$ cat src/rtl/Mesh.sv
// rtl/Mesh.sv - shared mesh link types and constants
package Mesh;

    localparam int SEQ_W         = 4;
    localparam int ACK_COUNT_MAX = 15;
    localparam int PKT_W         = 64;

    typedef struct packed {
        logic             valid;
        logic [PKT_W-1:0] packet;
        logic [SEQ_W-1:0] seq;
        logic             err;
    } LinkRx;

    typedef enum logic {
        RX_RUN  = 1'b0,
        RX_DROP = 1'b1
    } rx_state_e;

    function automatic logic [SEQ_W-1:0] seq_inc(input logic [SEQ_W-1:0] s);
        return s + SEQ_W'(1);
    endfunction

endpackage

$ cat src/rtl/link_rx_fifo.sv
// rtl/link_rx_fifo.sv - synchronous FIFO accepting a push on a full cycle that also pops
module link_rx_fifo #(
    parameter int DEPTH = 4,
    parameter int WIDTH = 64
) (
    input  logic             clk,
    input  logic             rst_n,
    input  logic             push,
    input  logic [WIDTH-1:0] push_data,
    input  logic             pop,
    output logic             full,
    output logic             empty,
    output logic [WIDTH-1:0] head
);

    localparam int AW = $clog2(DEPTH);

    logic [AW-1:0]    wr_ptr_q, wr_ptr_d;
    logic [AW-1:0]    rd_ptr_q, rd_ptr_d;
    logic [AW:0]      count_q, count_d;
    logic [WIDTH-1:0] mem_q [DEPTH];
    logic [WIDTH-1:0] mem_d [DEPTH];
    logic             do_push;
    logic             do_pop;

    assign empty   = (count_q == '0);
    assign full    = (count_q == (AW+1)'(DEPTH));
    assign do_pop  = pop & ~empty;
    // A full FIFO still takes a push when the head leaves in the same cycle.
    assign do_push = push & (~full | do_pop);
    assign head    = mem_q[rd_ptr_q];

    // Next pointers, occupancy and storage contents.
    always_comb begin
        mem_d    = mem_q;
        wr_ptr_d = wr_ptr_q;
        rd_ptr_d = rd_ptr_q;
        if (do_push) begin
            mem_d[wr_ptr_q] = push_data;
            wr_ptr_d        = wr_ptr_q + AW'(1);
        end
        if (do_pop) begin
            rd_ptr_d = rd_ptr_q + AW'(1);
        end
        count_d = count_q + (AW+1)'(do_push) - (AW+1)'(do_pop);
    end

    // Pointer and occupancy registers; reset empties the FIFO.
    always_ff @(posedge clk or negedge rst_n) begin
        if (!rst_n) begin
            wr_ptr_q <= '0;
            rd_ptr_q <= '0;
            count_q  <= '0;
        end else begin
            wr_ptr_q <= wr_ptr_d;
            rd_ptr_q <= rd_ptr_d;
            count_q  <= count_d;
        end
    end

    // Payload storage needs no reset; occupancy decides what is valid.
    always_ff @(posedge clk) begin
        mem_q <= mem_d;
    end

endmodule

$ cat src/rtl/replay_link_rx.sv
// rtl/replay_link_rx.sv - link retry receiver: sequence check, forwarding FIFO, ack/nack coalescing
module replay_link_rx
    import Mesh::*;
#(
    parameter int FIFO_DEPTH  = 4,
    parameter int ACK_MAX     = 8,
    parameter int ACK_TIMEOUT = 16,
    parameter int NACK_RETRY  = 64
) (
    input  logic              clk,
    input  logic              rst_n,
    input  logic              rx_valid,
    input  logic [PKT_W-1:0]  rx_packet,
    input  logic [SEQ_W-1:0]  rx_seq,
    input  logic              rx_err,
    output logic              out_valid,
    output logic [PKT_W-1:0]  out_packet,
    input  logic              out_ready,
    output logic              ack,
    output logic [SEQ_W-1:0]  ack_count,
    output logic              nack
);

    localparam int AT_W = $clog2(ACK_TIMEOUT + 1);
    localparam int RT_W = $clog2(NACK_RETRY + 1);

    LinkRx            rx_s;
    rx_state_e        state_q, state_d;
    logic [SEQ_W-1:0] exp_seq_q, exp_seq_d;
    logic [SEQ_W-1:0] pending_q, pending_d;
    logic [AT_W-1:0]  ack_timer_q, ack_timer_d;
    logic [RT_W-1:0]  retry_timer_q, retry_timer_d;
    logic             ack_q, ack_d;
    logic [SEQ_W-1:0] ack_count_q, ack_count_d;
    logic             nack_q, nack_d;

    logic             fifo_full;
    logic             fifo_empty;
    logic             pop;
    logic             fifo_space;
    logic             good;
    logic             bad;
    logic             retry_due;
    logic             nack_fire;
    logic [SEQ_W-1:0] pend_inc;
    logic             fire_max;
    logic             fire_other;

    assign rx_s = '{valid: rx_valid, packet: rx_packet, seq: rx_seq, err: rx_err};

    assign out_valid  = ~fifo_empty;
    assign pop        = ~fifo_empty & out_ready;
    assign fifo_space = ~fifo_full | pop;
    assign good       = rx_s.valid & ~rx_s.err & (rx_s.seq == exp_seq_q) & fifo_space;
    assign bad        = rx_s.valid & ~good;
    assign retry_due  = (state_q == RX_DROP) & (retry_timer_q >= RT_W'(NACK_RETRY - 1));
    // A good packet while waiting out the retry interval makes the reissue moot.
    assign nack_fire  = ((state_q == RX_RUN) & bad) | (retry_due & ~good);

    // Hitting ACK_MAX counts this cycle's packet so the ack lands right after it;
    // timeout/nack acks retire what was already pending.
    assign pend_inc   = pending_q + SEQ_W'(good);
    assign fire_max   = (pend_inc == SEQ_W'(ACK_MAX));
    assign fire_other = (pending_q != '0) &
                        ((ack_timer_q >= AT_W'(ACK_TIMEOUT - 1)) | nack_fire);

    link_rx_fifo #(
        .DEPTH (FIFO_DEPTH),
        .WIDTH (PKT_W)
    ) u_fifo (
        .clk       (clk),
        .rst_n     (rst_n),
        .push      (good),
        .push_data (rx_s.packet),
        .pop       (pop),
        .full      (fifo_full),
        .empty     (fifo_empty),
        .head      (out_packet)
    );

    // Next state of the RUN/DROP machine, sequence tracking and ack coalescing.
    always_comb begin
        state_d       = state_q;
        exp_seq_d     = exp_seq_q;
        retry_timer_d = '0;
        nack_d        = nack_fire;
        ack_d         = 1'b0;
        ack_count_d   = '0;
        pending_d     = pend_inc;
        ack_timer_d   = '0;

        if (good) begin
            state_d   = RX_RUN;
            exp_seq_d = seq_inc(exp_seq_q);
        end else if ((state_q == RX_RUN) && bad) begin
            state_d = RX_DROP;
        end

        if ((state_q == RX_DROP) && !good && !retry_due) begin
            retry_timer_d = retry_timer_q + RT_W'(1);
        end

        if (fire_max) begin
            ack_d       = 1'b1;
            ack_count_d = pend_inc;
            pending_d   = '0;
        end else if (fire_other) begin
            ack_d       = 1'b1;
            ack_count_d = pending_q;
            pending_d   = SEQ_W'(good);
            ack_timer_d = AT_W'(good);
        end else if (pend_inc != '0) begin
            ack_timer_d = ack_timer_q + AT_W'(1);
        end
    end

    // Single register bank for the FSM, counters and registered ack/nack outputs.
    always_ff @(posedge clk or negedge rst_n) begin
        if (!rst_n) begin
            state_q       <= RX_RUN;
            exp_seq_q     <= '0;
            pending_q     <= '0;
            ack_timer_q   <= '0;
            retry_timer_q <= '0;
            ack_q         <= 1'b0;
            ack_count_q   <= '0;
            nack_q        <= 1'b0;
        end else begin
            state_q       <= state_d;
            exp_seq_q     <= exp_seq_d;
            pending_q     <= pending_d;
            ack_timer_q   <= ack_timer_d;
            retry_timer_q <= retry_timer_d;
            ack_q         <= ack_d;
            ack_count_q   <= ack_count_d;
            nack_q        <= nack_d;
        end
    end

    assign ack       = ack_q;
    assign ack_count = ack_count_q;
    assign nack      = nack_q;

endmodule
$ cat config.mk
export PLATFORM = asap7
export DESIGN_NAME = replay_link_rx
export DESIGN_NICKNAME = d
export VERILOG_FILES = /design/src/rtl/Mesh.sv /design/src/rtl/link_rx_fifo.sv /design/src/rtl/replay_link_rx.sv
export SDC_FILE = /design/constraint.sdc
export NUM_CORES = 1
export LEC_CHECK = 0
export ABC_AREA = 1
export ABC_CLOCK_PERIOD_IN_PS = 600
export BUFFER_PORTS_ARGS = -buffer_cell BUFx2_ASAP7_75t_R
export CORE_MARGIN = 3
export CORE_UTILIZATION = 50
export CORNER = BC
export CTS_CLUSTER_DIAMETER = 5
export DETAILED_ROUTE_END_ITERATION = 8
export GPL_TIMING_DRIVEN = 0
export PLACE_DENSITY = 0.71
export SLEW_MARGIN = 25
export SYNTH_ARGS = -nofsm -noshare
export SYNTH_HDL_FRONTEND = slang
export SYNTH_SLANG_ARGS = --single-unit
$ cat constraint.sdc
# times in ps, capacitances in fF
create_clock -name clk -period 600 [get_ports clk]
set_clock_uncertainty 20 [all_clocks]
set_input_delay 150 -clock clk [delete_from_list [all_inputs] [get_ports clk]]
set_output_delay 150 -clock clk [all_outputs]
set_load 5 [all_outputs]
Yosys cells after proc, flatten, opt, wreduce, memory -nomap -nowiden
Index checks and enable logic that the tools add are counted.
{"block": "classes", "reduce_logical": 10, "bitwise_logic": 22, "addsub": 8, "magnitude_cmp": 5, "eq_ne": 3, "n_mux": 18}
{"cell": "$bwmux 256", "count": 1}
{"cell": "$mux 64", "count": 3}
{"cell": "$bmux 64 s2", "count": 1}
{"cell": "$demux 64 s2", "count": 1}
{"cell": "$mux 4", "count": 4}
{"cell": "$mux 5", "count": 3}
{"cell": "$and 1x1->1", "count": 11}
{"cell": "$reduce_bool 4->1", "count": 2}
{"cell": "$add 7x1->7 const B", "count": 1}
{"cell": "$ge 7x6->1 const B", "count": 1}
{"cell": "$mux 7", "count": 1}
{"cell": "$ge 3x3->1 const B", "count": 2}
{"cell": "$not 2->3", "count": 2}
{"cell": "$add 5x1->5 const B", "count": 1}
{"cell": "$ge 5x4->1 const B", "count": 1}
{"cell": "$not 1->1", "count": 5}
{"cell": "$add 2x1->2 const B", "count": 2}
{"cell": "$add 4x1->4", "count": 1}
{"cell": "$add 4x1->4 const B", "count": 1}
{"cell": "$eq 4x4->1", "count": 1}
{"cell": "$eq 4x4->1 const B", "count": 1}
{"cell": "$logic_and 1x1->1", "count": 4}
{"cell": "$mux 1", "count": 4}
{"cell": "$or 1x1->1", "count": 4}
{"cell": "other kinds (7)", "count": 8}
{"block": "word_totals", "out_inout_bits": 71, "regBits": 290}

Depth between registers and ports, before layout
Gate-level depths: netlist (run 1).
{"block": "depth", "depth_word": 13, "mapped_depth": 11, "depth_no_buf": 10}

Modules after synthesis
From an unflattened synthesis (run 1), not the netlist that was laid out.
{"block": "hier_totals", "hier_cells": 1472, "area_unflattened_um2": 201.131}
{"mod": "link_rx_fifo", "instances": 1, "cells_each": 1324, "area_each_um2": 178.999}
{"mod": "replay_link_rx", "instances": 1, "cells_each": 148, "area_each_um2": 22.132}

Worst setup path after synthesis (run 1)
OpenSTA, ideal clock, no wires.
{"block": "synth_path", "path_type": "in2reg", "start": "in rx_seq[0]", "end": "reg u_fifo.mem_q[171] (netlist bit)", "path_buffers": 2, "required_time_ps": 564.8, "setup_ps": 15.2, "setup_slack_ps": 248.6, "stages": 10, "arrival_ps": 316.2, "cell_sequence": "XNOR2x1 NOR2x2 NAND3x2 INVx2 NAND2x1 NOR2x1 BUFx3 BUFx3 NOR2x1 AO21x1"}
{"block": "synth_between", "elab_chain_cells": 4}
{"item": "from (decl)", "line": "replay_link_rx.sv:14", "text": "input logic [SEQ_W-1:0] rx_seq,"}
{"item": "$eq 4x4->1", "line": "replay_link_rx.sv:54", "text": "assign good = rx_s.valid & ~rx_s.err & (rx_s.seq == exp_seq_q) & fifo_space;"}
{"item": "$and 1x1->1 (2 in a row)", "line": "replay_link_rx.sv:54"}
{"item": "$and 1x1->1", "line": "link_rx_fifo.sv:30", "text": "assign do_push = push & (~full | do_pop);"}
{"item": "to (signal assigned)", "line": "link_rx_fifo.sv:63", "text": "mem_q <= mem_d;"}
{"item": "to (decl)", "line": "link_rx_fifo.sv:21", "text": "logic [WIDTH-1:0] mem_q [DEPTH];"}
No other way between the ends.
A chain may end at the register's enable or synchronous reset.

Worst setup path in the final report (run 1)
{"block": "layout_path", "start": "reg u_fifo.rd_ptr_q[0]", "end": "out out_packet[57]"}
{"block": "layout_between", "elab_chain_cells": 4}
{"item": "from (decl)", "line": "link_rx_fifo.sv:19", "text": "logic [AW-1:0] rd_ptr_q, rd_ptr_d;"}
{"item": "from (signal assigned)", "line": "link_rx_fifo.sv:56", "text": "rd_ptr_q <= rd_ptr_d;"}
{"item": "$not 2->3 (not written as such)", "line": "link_rx_fifo.sv:31", "text": "assign head = mem_q[rd_ptr_q];"}
{"item": "$bmux 64 s2", "line": "link_rx_fifo.sv:31"}
{"item": "$mux 64 (not written as such) (2 in a row)", "line": "link_rx_fifo.sv:31"}
{"item": "to (decl)", "line": "replay_link_rx.sv:17", "text": "output logic [PKT_W-1:0] out_packet,"}
No other way between the ends. The select of a mux whose other input is x is not followed.

==> reports/qor.txt, run 1 <==
Run status: finished, final reports clean
Yosys warning count: 1
Max-cap violations: 0
FF-to-FF Start: exp_seq_q[1]
DIE AREA: 638 um^2
Hold path depth: 2
FF+latch count, synth: 289
Max-slew violation count: 0
Fin area: 213 um^2
Worst hold slack: 24.7 ps
Placed Area: 201 um^2
Maximum clock rate: 2280 MHz
Period utilization: 0.730
Worst Tran Pin Value: 117 ps
Total grt overflow: 0
Core area: 363 um^2
Vias: 12867
Port-buffer cells: 143
Clk pwr share: 0.224
Layout cell share with drive strength beyond 1: 0.330
Tmin final: 438 ps
Final ANT Viol Nets: 0
Slack of the worst reg-to-reg path: 316 ps
Hold Startpoint: u_fifo.mem_q[20]
Crit-path leading delay family: buffers and inverters
Register area share after synthesis: 0.470
Crit-path cells: INVx1, BUFx2, AO21x1, AO21x1, NAND2x1, BUFx2
Final TNS setup: 0 ps
DRC viols: 0
CP max-delay cell: DFFASRHQNx1
Worst r2r dst: u_fifo.mem_q[162]
Hold buffers post-CTS: 0
Row count: 70
WL final: 4350 um
Mapped Area: 185 um^2
Placed insts: 1688
Initial DRC Count: 164
Clk slew on worst S/H paths: 11 ps
H-tree lvl count: 2
# diodes: 0
Clk sinks: 289
CTS resizes: 0
Area growth, synth to finish: 15.0%
Critical Path Fanout Max: 10
Chip Height: 25.2 um
Postcts setup bufs: 0
Sequential share of power: 0.346
CP startpoint kind: flip-flop
NetSw: 1.22 mW
Vias/cell: 7.32
R2R cell count: 10
Logic pwr share: 0.430
RSZ-0062 raised after global routing: no
CTS buffer count: 41
Die width: 25.2 um
Vias in the first global route: 11934
# IOs: 144
Worst-skew pair later-pin latency: 72 ps
Worst hold path class: flip-flop to flip-flop
P_leak: 133 nW
Routed len/inst: 2.48 um
Pin count of the biggest net entering global routing: 34
Crit path required time: 430 ps
Peak supply drop: 3.39 mV
Syn_area_per_cell: 0.135 um^2
Final #Nets: 1664
Largest stage delay, worst path: 49 ps
Sw Ratio: 0.344
CP Capture Type: output pin
Relative slew slack: 0.635
Post-synth cell types: 27
Dpl hpwl: 3120 um
Leading cell type in the layout, fill and taps excluded: AO21x1
CTS tree: built
Final hold violation count: 0
Buffers & Inverters on Critical Path: 3
Critical path class: flip-flop to output pin
Starting Density: 0.510
Final setup viols: 0
Routability congestion estimate: 0.550
First-pass GRT wire length: 6520 um
Most frequent cells in the layout: AO21x1, NAND2x1, DFFHQNx1
Root buffer selected by CTS: BUFx4
Internal: 2.32 mW
Layout Utilization: 0.587
End of the worst hold path: u_fifo.mem_q[20]
Clk buf depth: 3
Layout Cells excl Fill: 1757
Mapped Cells: 1373
Worst EP arrival: 268 ps
P per Cell Area: 16600 mW/mm^2
First drt pass iteration count: 4
GRT Overall Usage: 0.0797
sequential cells by signal, summed over array words and instances (netlist names):
name / flops
u_fifo.mem_q: 256
retry_timer_q: 6
ack_timer_q: 5
ack_count: 4
exp_seq_q: 4
pending_q: 4
u_fifo.count_q: 3
u_fifo.rd_ptr_q: 2
u_fifo.wr_ptr_q: 2
ack: 1
nack: 1
state_q: 1
cell usage after synthesis, drive strengths merged:
master,instances,area share
OAI21,11,0.0069
NOR3,2,0.0017
DFFHQN,256,0.40
OR2,1,0.00047
TIEHI,1,0.00024
XOR2,18,0.016
NAND3,5,0.0050
OR4,5,0.0028
AND3,6,0.0028
NOR2,90,0.043
AND4,1,0.00055
BUF,97,0.039
NAND2,282,0.13
DFFASRHQN,33,0.068
XNOR2,6,0.0054
AND2,3,0.0014
OA21,193,0.11
AO21,323,0.15
INV,33,0.0079
AOI21,7,0.0044
how the worst max path moves through the flow:
| stage | depth (start not counted) | to | from |
|---|---|---|---|
| after floorplan | 10 | u_fifo.mem_q[171] | rx_seq[0] |
| final | 6 | out_packet[57] | u_fifo.rd_ptr_q[0] |
| after detailed placement | 11 | u_fifo.mem_q[162] | rx_seq[0] |
| after CTS | 6 | out_packet[57] | u_fifo.rd_ptr_q[0] |
| after global placement | 11 | u_fifo.mem_q[162] | rx_seq[0] |
| after global routing | 6 | out_packet[57] | u_fifo.rd_ptr_q[0] |
layer usage:
layer | GRT usage | routed length (um) | up-vias
M6 | 0 | 0 | 0
M1 | - | - | 4970
M7 | 0 | 0 | -
M2 | 0.185 | 1710 | 6964
M3 | 0.145 | 1880 | 752
M5 | 0.0304 | 253 | 2
M4 | 0.0300 | 510 | 179
cell families after synthesis:
| kind of cell | Yosys count | synth area share |
|---|---|---|
| compound gates | 534 | 0.270 |
| xor+xnor | 24 | 0.0210 |
| simple gates | 395 | 0.191 |
| flops | 289 | 0.470 |
| other cells | 1 | 0.000236 |
| buf+inv | 130 | 0.0467 |
per-stage QoR:
stage | power (mW) | setup WS [ps]
2_1_floorplan | 2.49 | 249
3_3_place_gp | 2.77 | 211
3_5_place_dp | 2.78 | 209
4_1_cts | 3.56 | 160
5_1_grt | 3.65 | 148
6_report | 3.54 | 162
layout make-up:
cell class              instances  area [um^2]
flip-flops and latches        289         87.2
plain buffers                  97         7.19
clock inverters                 5        0.365
repair buffers                143         10.4
multi-input cells             953         89.4
tie cells                      33         1.44
clock buffers                  64         11.6
well taps                     140         4.08
fillers                      1965          150
inverters                      33         1.47
tightest hold or removal path: stages (launching register included):
cell and delay (ps):
DFFHQNx1 38, NAND2x1 7, OA21x2 11
power by group through the flow:
stage | Combinational (mW) | Clock, mW | Sequential, mW
final | 1.52 | 0.793 | 1.23
after global routing | 1.59 | 0.825 | 1.24
after CTS | 1.54 | 0.800 | 1.22
after detailed placement | 1.53 | 0 | 1.25
after global placement | 1.52 | 0 | 1.25
after floorplan | 1.25 | 0 | 1.23
Power figures use the tool's default switching activity.
==> run 2, diff against run 1 <==
--- a/config.mk
+++ b/config.mk
@@ -6,7 +6,7 @@
 export NUM_CORES = 1
 export LEC_CHECK = 0
 export ABC_AREA = 1
-export ABC_CLOCK_PERIOD_IN_PS = 600
+export ABC_CLOCK_PERIOD_IN_PS = 370
 export BUFFER_PORTS_ARGS = -buffer_cell BUFx2_ASAP7_75t_R
 export CORE_MARGIN = 3
 export CORE_UTILIZATION = 50
@@ -14,7 +14,7 @@
 export CTS_CLUSTER_DIAMETER = 5
 export DETAILED_ROUTE_END_ITERATION = 8
 export GPL_TIMING_DRIVEN = 0
-export PLACE_DENSITY = 0.71
+export PLACE_DENSITY = 0.74
 export SLEW_MARGIN = 25
 export SYNTH_ARGS = -nofsm -noshare
 export SYNTH_HDL_FRONTEND = slang
==> constraint.sdc (replaced) <==
# times in ps, capacitances in fF
create_clock -name clk -period 370 [get_ports clk]
set_clock_uncertainty 20 [all_clocks]
set_input_delay 92.5 -clock clk [delete_from_list [all_inputs] [get_ports clk]]
set_output_delay 92.5 -clock clk [all_outputs]
set_load 5 [all_outputs]
==> reports/qor.txt, run 2 (synthesized netlist as in run 1, its figures left out) <==
Run status: finished, final reports clean
Clk slew on worst S/H paths: 12 ps
Final ANT Viol Nets: 0
First-pass GRT wire length: 6500 um
Vias in the first global route: 11762
CTS tree: built
Fill cells: 1968
R2R cell count: 10
Root buffer selected by CTS: BUFx4
Worst r2r dst: u_fifo.mem_q[158]
DIE AREA: 638 um^2
CP startpoint kind: flip-flop
DRC viols: 0
Row count: 70
Max reg flops: 256
CP max-delay cell: DFFASRHQNx1
Routability congestion estimate: 0.562
Largest stage delay, worst path: 52 ps
Relative slew slack: 0.643
Period utilization: 0.981
Max-cap violations: 0
Final hold violation count: 0
Peak supply drop: 6.08 mV
Port-buffer cells: 143
Vias/cell: 7.31
End of the worst hold path: u_fifo.mem_q[189]
Hold Startpoint: rx_packet[61]
Worst-skew pair later-pin latency: 73 ps
Dpl hpwl: 3100 um
First drt pass iteration count: 4
Maximum clock rate: 2750 MHz
Initial DRC Count: 235
Total grt overflow: 0
Largest regs: u_fifo.mem_q (256), retry_timer_q (6), ack_timer_q (5)
WL final: 4330 um
CP Capture Type: output pin
Worst EP arrival: 251 ps
Critical Path Fanout Max: 10
Layout Cells excl Fill: 1768
RSZ-0062 raised after global routing: yes
Layout cell share with drive strength beyond 1: 0.335
CTS buffer count: 43
Leading cell type in the layout, fill and taps excluded: AO21x1
Routed wl M3: 1910 um
CP dominant cell by count: AO21x1
# diodes: 0
M2 wire length: 1660 um
Post-place setup slack: 36.2 ps
Fin area: 215 um^2
Clk buf depth: 3
Routed len/inst: 2.45 um
Max-slew violation count: 0
Clk sinks: 289
Core area: 363 um^2
P_leak: 135 nW
Most frequent cells in the layout: AO21x1, NAND2x1, DFFHQNx1
Vias: 12923
Pin count of the biggest net entering global routing: 34
Crit path required time: 258 ps
DR WL M4: 498 um
Final setup viols: 0
Starting Density: 0.510
Placed insts: 1688
Slack of the worst reg-to-reg path: 87 ps
Reg with most FFs: u_fifo.mem_q
Area growth, synth to finish: 16.0%
Final TNS setup: 0 ps
Crit-path cells: INVx2, BUFx6f, BUFx4f, AO21x1, AO21x1, NAND2x1, BUFx2
Total power: 5.83 mW
Die width: 25.2 um
GRT Overall Usage: 0.0787
Tmin final: 363 ps
Placed Area: 201 um^2
P per Cell Area: 27100 mW/mm^2
Worst Tran Pin Value: 114 ps
FF-to-FF Start: exp_seq_q[1]
Worst hold path class: input port to flip-flop
Critical path class: flip-flop to output pin
Slack of the critical path: 6.94 ps
Layout Utilization: 0.591
# IOs: 144
Chip Height: 25.2 um
Worst hold slack: 15.0 ps
Hold path depth: 2
Final #Nets: 1668
H-tree lvl count: 2
run 2: changes by cell type in the layout (fill, tap and decap cells not counted):
cell          before  now
BUFx3              8   19
INVx5              0    4
INVx6              0    1
BUFx6f             0    4
INVx3              5    8
CKINVDCx5p33       0    1
BUFx4f             7   10
INVx1             31   30
BUFx12             6    4
BUFx2            237  220
INVx2              2    3
BUFx8             36   39
run 2: layer usage:
metal / GRT usage / vias up / share of wire
M7: 0 / - / 0
M6: 0 / 0 / 0
M5: 0.0325 / 2 / 0.060
M4: 0.0308 / 154 / 0.12
M3: 0.143 / 730 / 0.44
M2: 0.180 / 7052 / 0.38
M1: - / 4985 / -
run 2: what timing repair did:
item,CTS,global route
cloned,0,1
hold buffers,0,0
resized for setup,9,22
endpoints found under the setup margin,60,60
setup buffers,0,1
run 2: report_power, final:
group	internal [mW]	switching (mW)	leakage, nW	total (mW)
Sequential	1.75	0.240	36.7	1.99
Combinational	1.23	1.28	87.0	2.51
Clock	0.836	0.499	11.1	1.34
run 2: worst max-delay path by stage:
stage / from / end / slack (ps) / cells past startpoint
finish: u_fifo.rd_ptr_q[1] / out_packet[23] / 7 / 7
global route: u_fifo.rd_ptr_q[1] / out_packet[43] / -3 / 7
CTS: u_fifo.rd_ptr_q[0] / out_packet[59] / -0.2 / 6
detailed placement: rx_seq[0] / u_fifo.mem_q[157] / 36 / 11
global placement: rx_seq[0] / u_fifo.mem_q[140] / 38 / 11
floorplan: rx_seq[0] / u_fifo.mem_q[171] / 76 / 10
run 2: cell type report:
cell class                 instances  area [um^2]  area share
sequential                       289         87.2       0.406
clock inverter                    13         1.36     0.00631
buffer                            97         7.74      0.0360
timing repair buffer             144         10.6      0.0494
inverter                          33         1.52     0.00706
clock buffer                      65         11.5      0.0537
tap                              140         4.08      0.0190
timing repair inverter             1       0.0437    0.000204
tie                               33         1.44     0.00672
multi-input combinational        953         89.4       0.416
run 2: critical path, delay by kind of cell (launching register included):
family          cells  cell delay, ps
buf+inv             4              72
flops               1              52
compound gates      2              35
simple gates        1              10
==> run 3, diff against run 2 <==
--- a/config.mk
+++ b/config.mk
@@ -9,12 +9,13 @@
 export ABC_CLOCK_PERIOD_IN_PS = 370
 export BUFFER_PORTS_ARGS = -buffer_cell BUFx2_ASAP7_75t_R
 export CORE_MARGIN = 3
-export CORE_UTILIZATION = 50
+export CORE_UTILIZATION = 44
 export CORNER = BC
-export CTS_CLUSTER_DIAMETER = 5
+export CTS_CLUSTER_DIAMETER = 15
 export DETAILED_ROUTE_END_ITERATION = 8
 export GPL_TIMING_DRIVEN = 0
-export PLACE_DENSITY = 0.74
+export PLACE_DENSITY = 0.67
+export REMOVE_ABC_BUFFERS = 1
 export SLEW_MARGIN = 25
 export SYNTH_ARGS = -nofsm -noshare
 export SYNTH_HDL_FRONTEND = slang
==> reports/qor.txt, run 3 (synthesized netlist as in run 1, its figures left out) <==
Run status: finished, final reports clean
Fill cells: 2087
Peak supply drop: 6.23 mV
CTS buffer count: 36
Max-slew violation count: 0
Total grt overflow: 0
Clk sinks: 289
Leading cell type in the layout, fill and taps excluded: AO21x1
Internal: 3.89 mW
P_leak: 149 nW
Initial DRC Count: 192
Crit-path cells: BUFx6f, BUFx12f, INVx13, BUFx16f, AO21x1, AO21x1, NAND2x1, BUFx3
Worst-skew pair later-pin latency: 74 ps
Max-cap violations: 0
Port-buffer cells: 143
Dpl hpwl: 2620 um
FF-to-FF Start: exp_seq_q[1]
Clk slew on worst S/H paths: 13 ps
CP startpoint: u_fifo.rd_ptr_q[0]
Layout Cells excl Fill: 1750
Pin count of the biggest net entering global routing: 50
Chip Height: 26.5 um
Critical Path Fanout Max: 8
Area growth, synth to finish: 19.9%
Reg with most FFs: u_fifo.mem_q
Setup crit end: out_packet[2]
GRT Overall Usage: 0.0673
Relative slew slack: 0.637
Final #Nets: 1645
CP max-delay cell: DFFASRHQNx1
Period utilization: 0.993
WL final: 4220 um
H-tree lvl count: 2
Starting Density: 0.447
Worst EP arrival: 255 ps
Critical path class: flip-flop to output pin
Sequential share of power: 0.333
Routed len/inst: 2.41 um
Layout cell share with drive strength beyond 1: 0.326
CP Capture Type: output pin
CP startpoint kind: flip-flop
Hold buffers post-CTS: 0
Clk pwr share: 0.174
Routability congestion estimate: 0.530
Total power: 5.95 mW
Row count: 75
Tmin final: 367 ps
Max reg flops: 256
Layout Utilization: 0.536
Final ANT Viol Nets: 0
Vias in the first global route: 11343
Maximum clock rate: 2720 MHz
Most frequent cells in the layout: AO21x1, NAND2x1, DFFHQNx1
Worst Tran Pin Value: 116 ps
Die width: 26.5 um
Worst r2r dst: u_fifo.mem_q[139]
# IOs: 144
CTS tree: built
Worst hold path class: input port to asynchronous set/reset pin
CP dominant cell by count: AO21x1
R2R cell count: 11
DRC viols: 0
RSZ-0062 raised after global routing: yes
Sw Ratio: 0.346
Slack of the worst reg-to-reg path: 33 ps
First-pass GRT wire length: 6140 um
Largest regs: u_fifo.mem_q (256), retry_timer_q (6), ack_timer_q (5)
Core area: 414 um^2
Final hold violation count: 0
Crit path required time: 258 ps
Final TNS setup: 0 ps
DIE AREA: 703 um^2
# diodes: 0
First drt pass iteration count: 4
NetSw: 2.06 mW
P per Cell Area: 26800 mW/mm^2
Vias: 12508
Largest stage delay, worst path: 45 ps
Vias/cell: 7.15
Clk buf depth: 3
Root buffer selected by CTS: BUFx4
Placed insts: 1636
Final setup viols: 0
Worst hold slack: 14.8 ps
Logic pwr share: 0.493
run 3: power by group through the flow:
| stage | clock network, mW | logic [mW] | registers (mW) |
|---|---|---|---|
| floorplan | 0 | 1.97 | 2.10 |
| global placement | 0 | 2.34 | 2.12 |
| detailed placement | 0 | 2.50 | 2.04 |
| CTS | 1.05 | 2.70 | 1.98 |
| global route | 1.09 | 3.07 | 2.00 |
| finish | 1.03 | 2.94 | 1.98 |
run 3: stage by stage:
| stage | setup slack [ps] | cell area [um^2] |
|---|---|---|
| after floorplan | -472 | 179 |
| after global placement | -883 | 194 |
| after detailed placement | -10.7 | 204 |
| after CTS | 0.336 | 217 |
| after global routing | -11.3 | 222 |
| final | 2.60 | 222 |
run 3: worst min-delay path by stage:
stage,start,end,slack [ps],depth (start not counted)
2_1_floorplan,u_fifo.mem_q[0],u_fifo.mem_q[0],23,2
3_3_place_gp,u_fifo.mem_q[58],u_fifo.mem_q[58],24,2
3_5_place_dp,u_fifo.mem_q[251],u_fifo.mem_q[251],24,2
4_1_cts,rx_packet[51],u_fifo.mem_q[179],12,2
5_1_grt,rx_packet[35],u_fifo.mem_q[163],9,2
6_report,rst_n,exp_seq_q[2],15,1
run 3: cell type report:
class,count,area [um^2],share of cell area
sequential,289,87.2,0.392
inverter,33,1.82,0.00820
multi-input combinational,953,89.5,0.403
tie,33,1.44,0.00650
timing repair buffer,222,27.9,0.126
tap,150,4.37,0.0197
clock inverter,5,0.612,0.00276
clock buffer,61,8.81,0.0396
timing repair inverter,4,0.496,0.00223
run 3: metal layers:
metal | wire (um) | track usage | vias up
M4 | 443 | 0.0293 | 151
M2 | 1670 | 0.150 | 6819
M5 | 264 | 0.0301 | 7
M6 | 4 | 0 | 2
M3 | 1840 | 0.122 | 597
M7 | 0 | 0 | -
M1 | - | - | 4932
run 3: worst max-delay path: cells and delay by family, from the launching register on:
kind,cells,cell delay [ps]
flops,1,45
simple gates,1,12
buf+inv,5,77
compound gates,2,33
run 3: what timing repair did:
action                                  4_1_cts  5_1_grt
cloned                                        7       17
endpoints found under the setup margin       64       56
setup buffers                                 7       17
gates resized for setup                      66       64
pin swaps                                     0       36
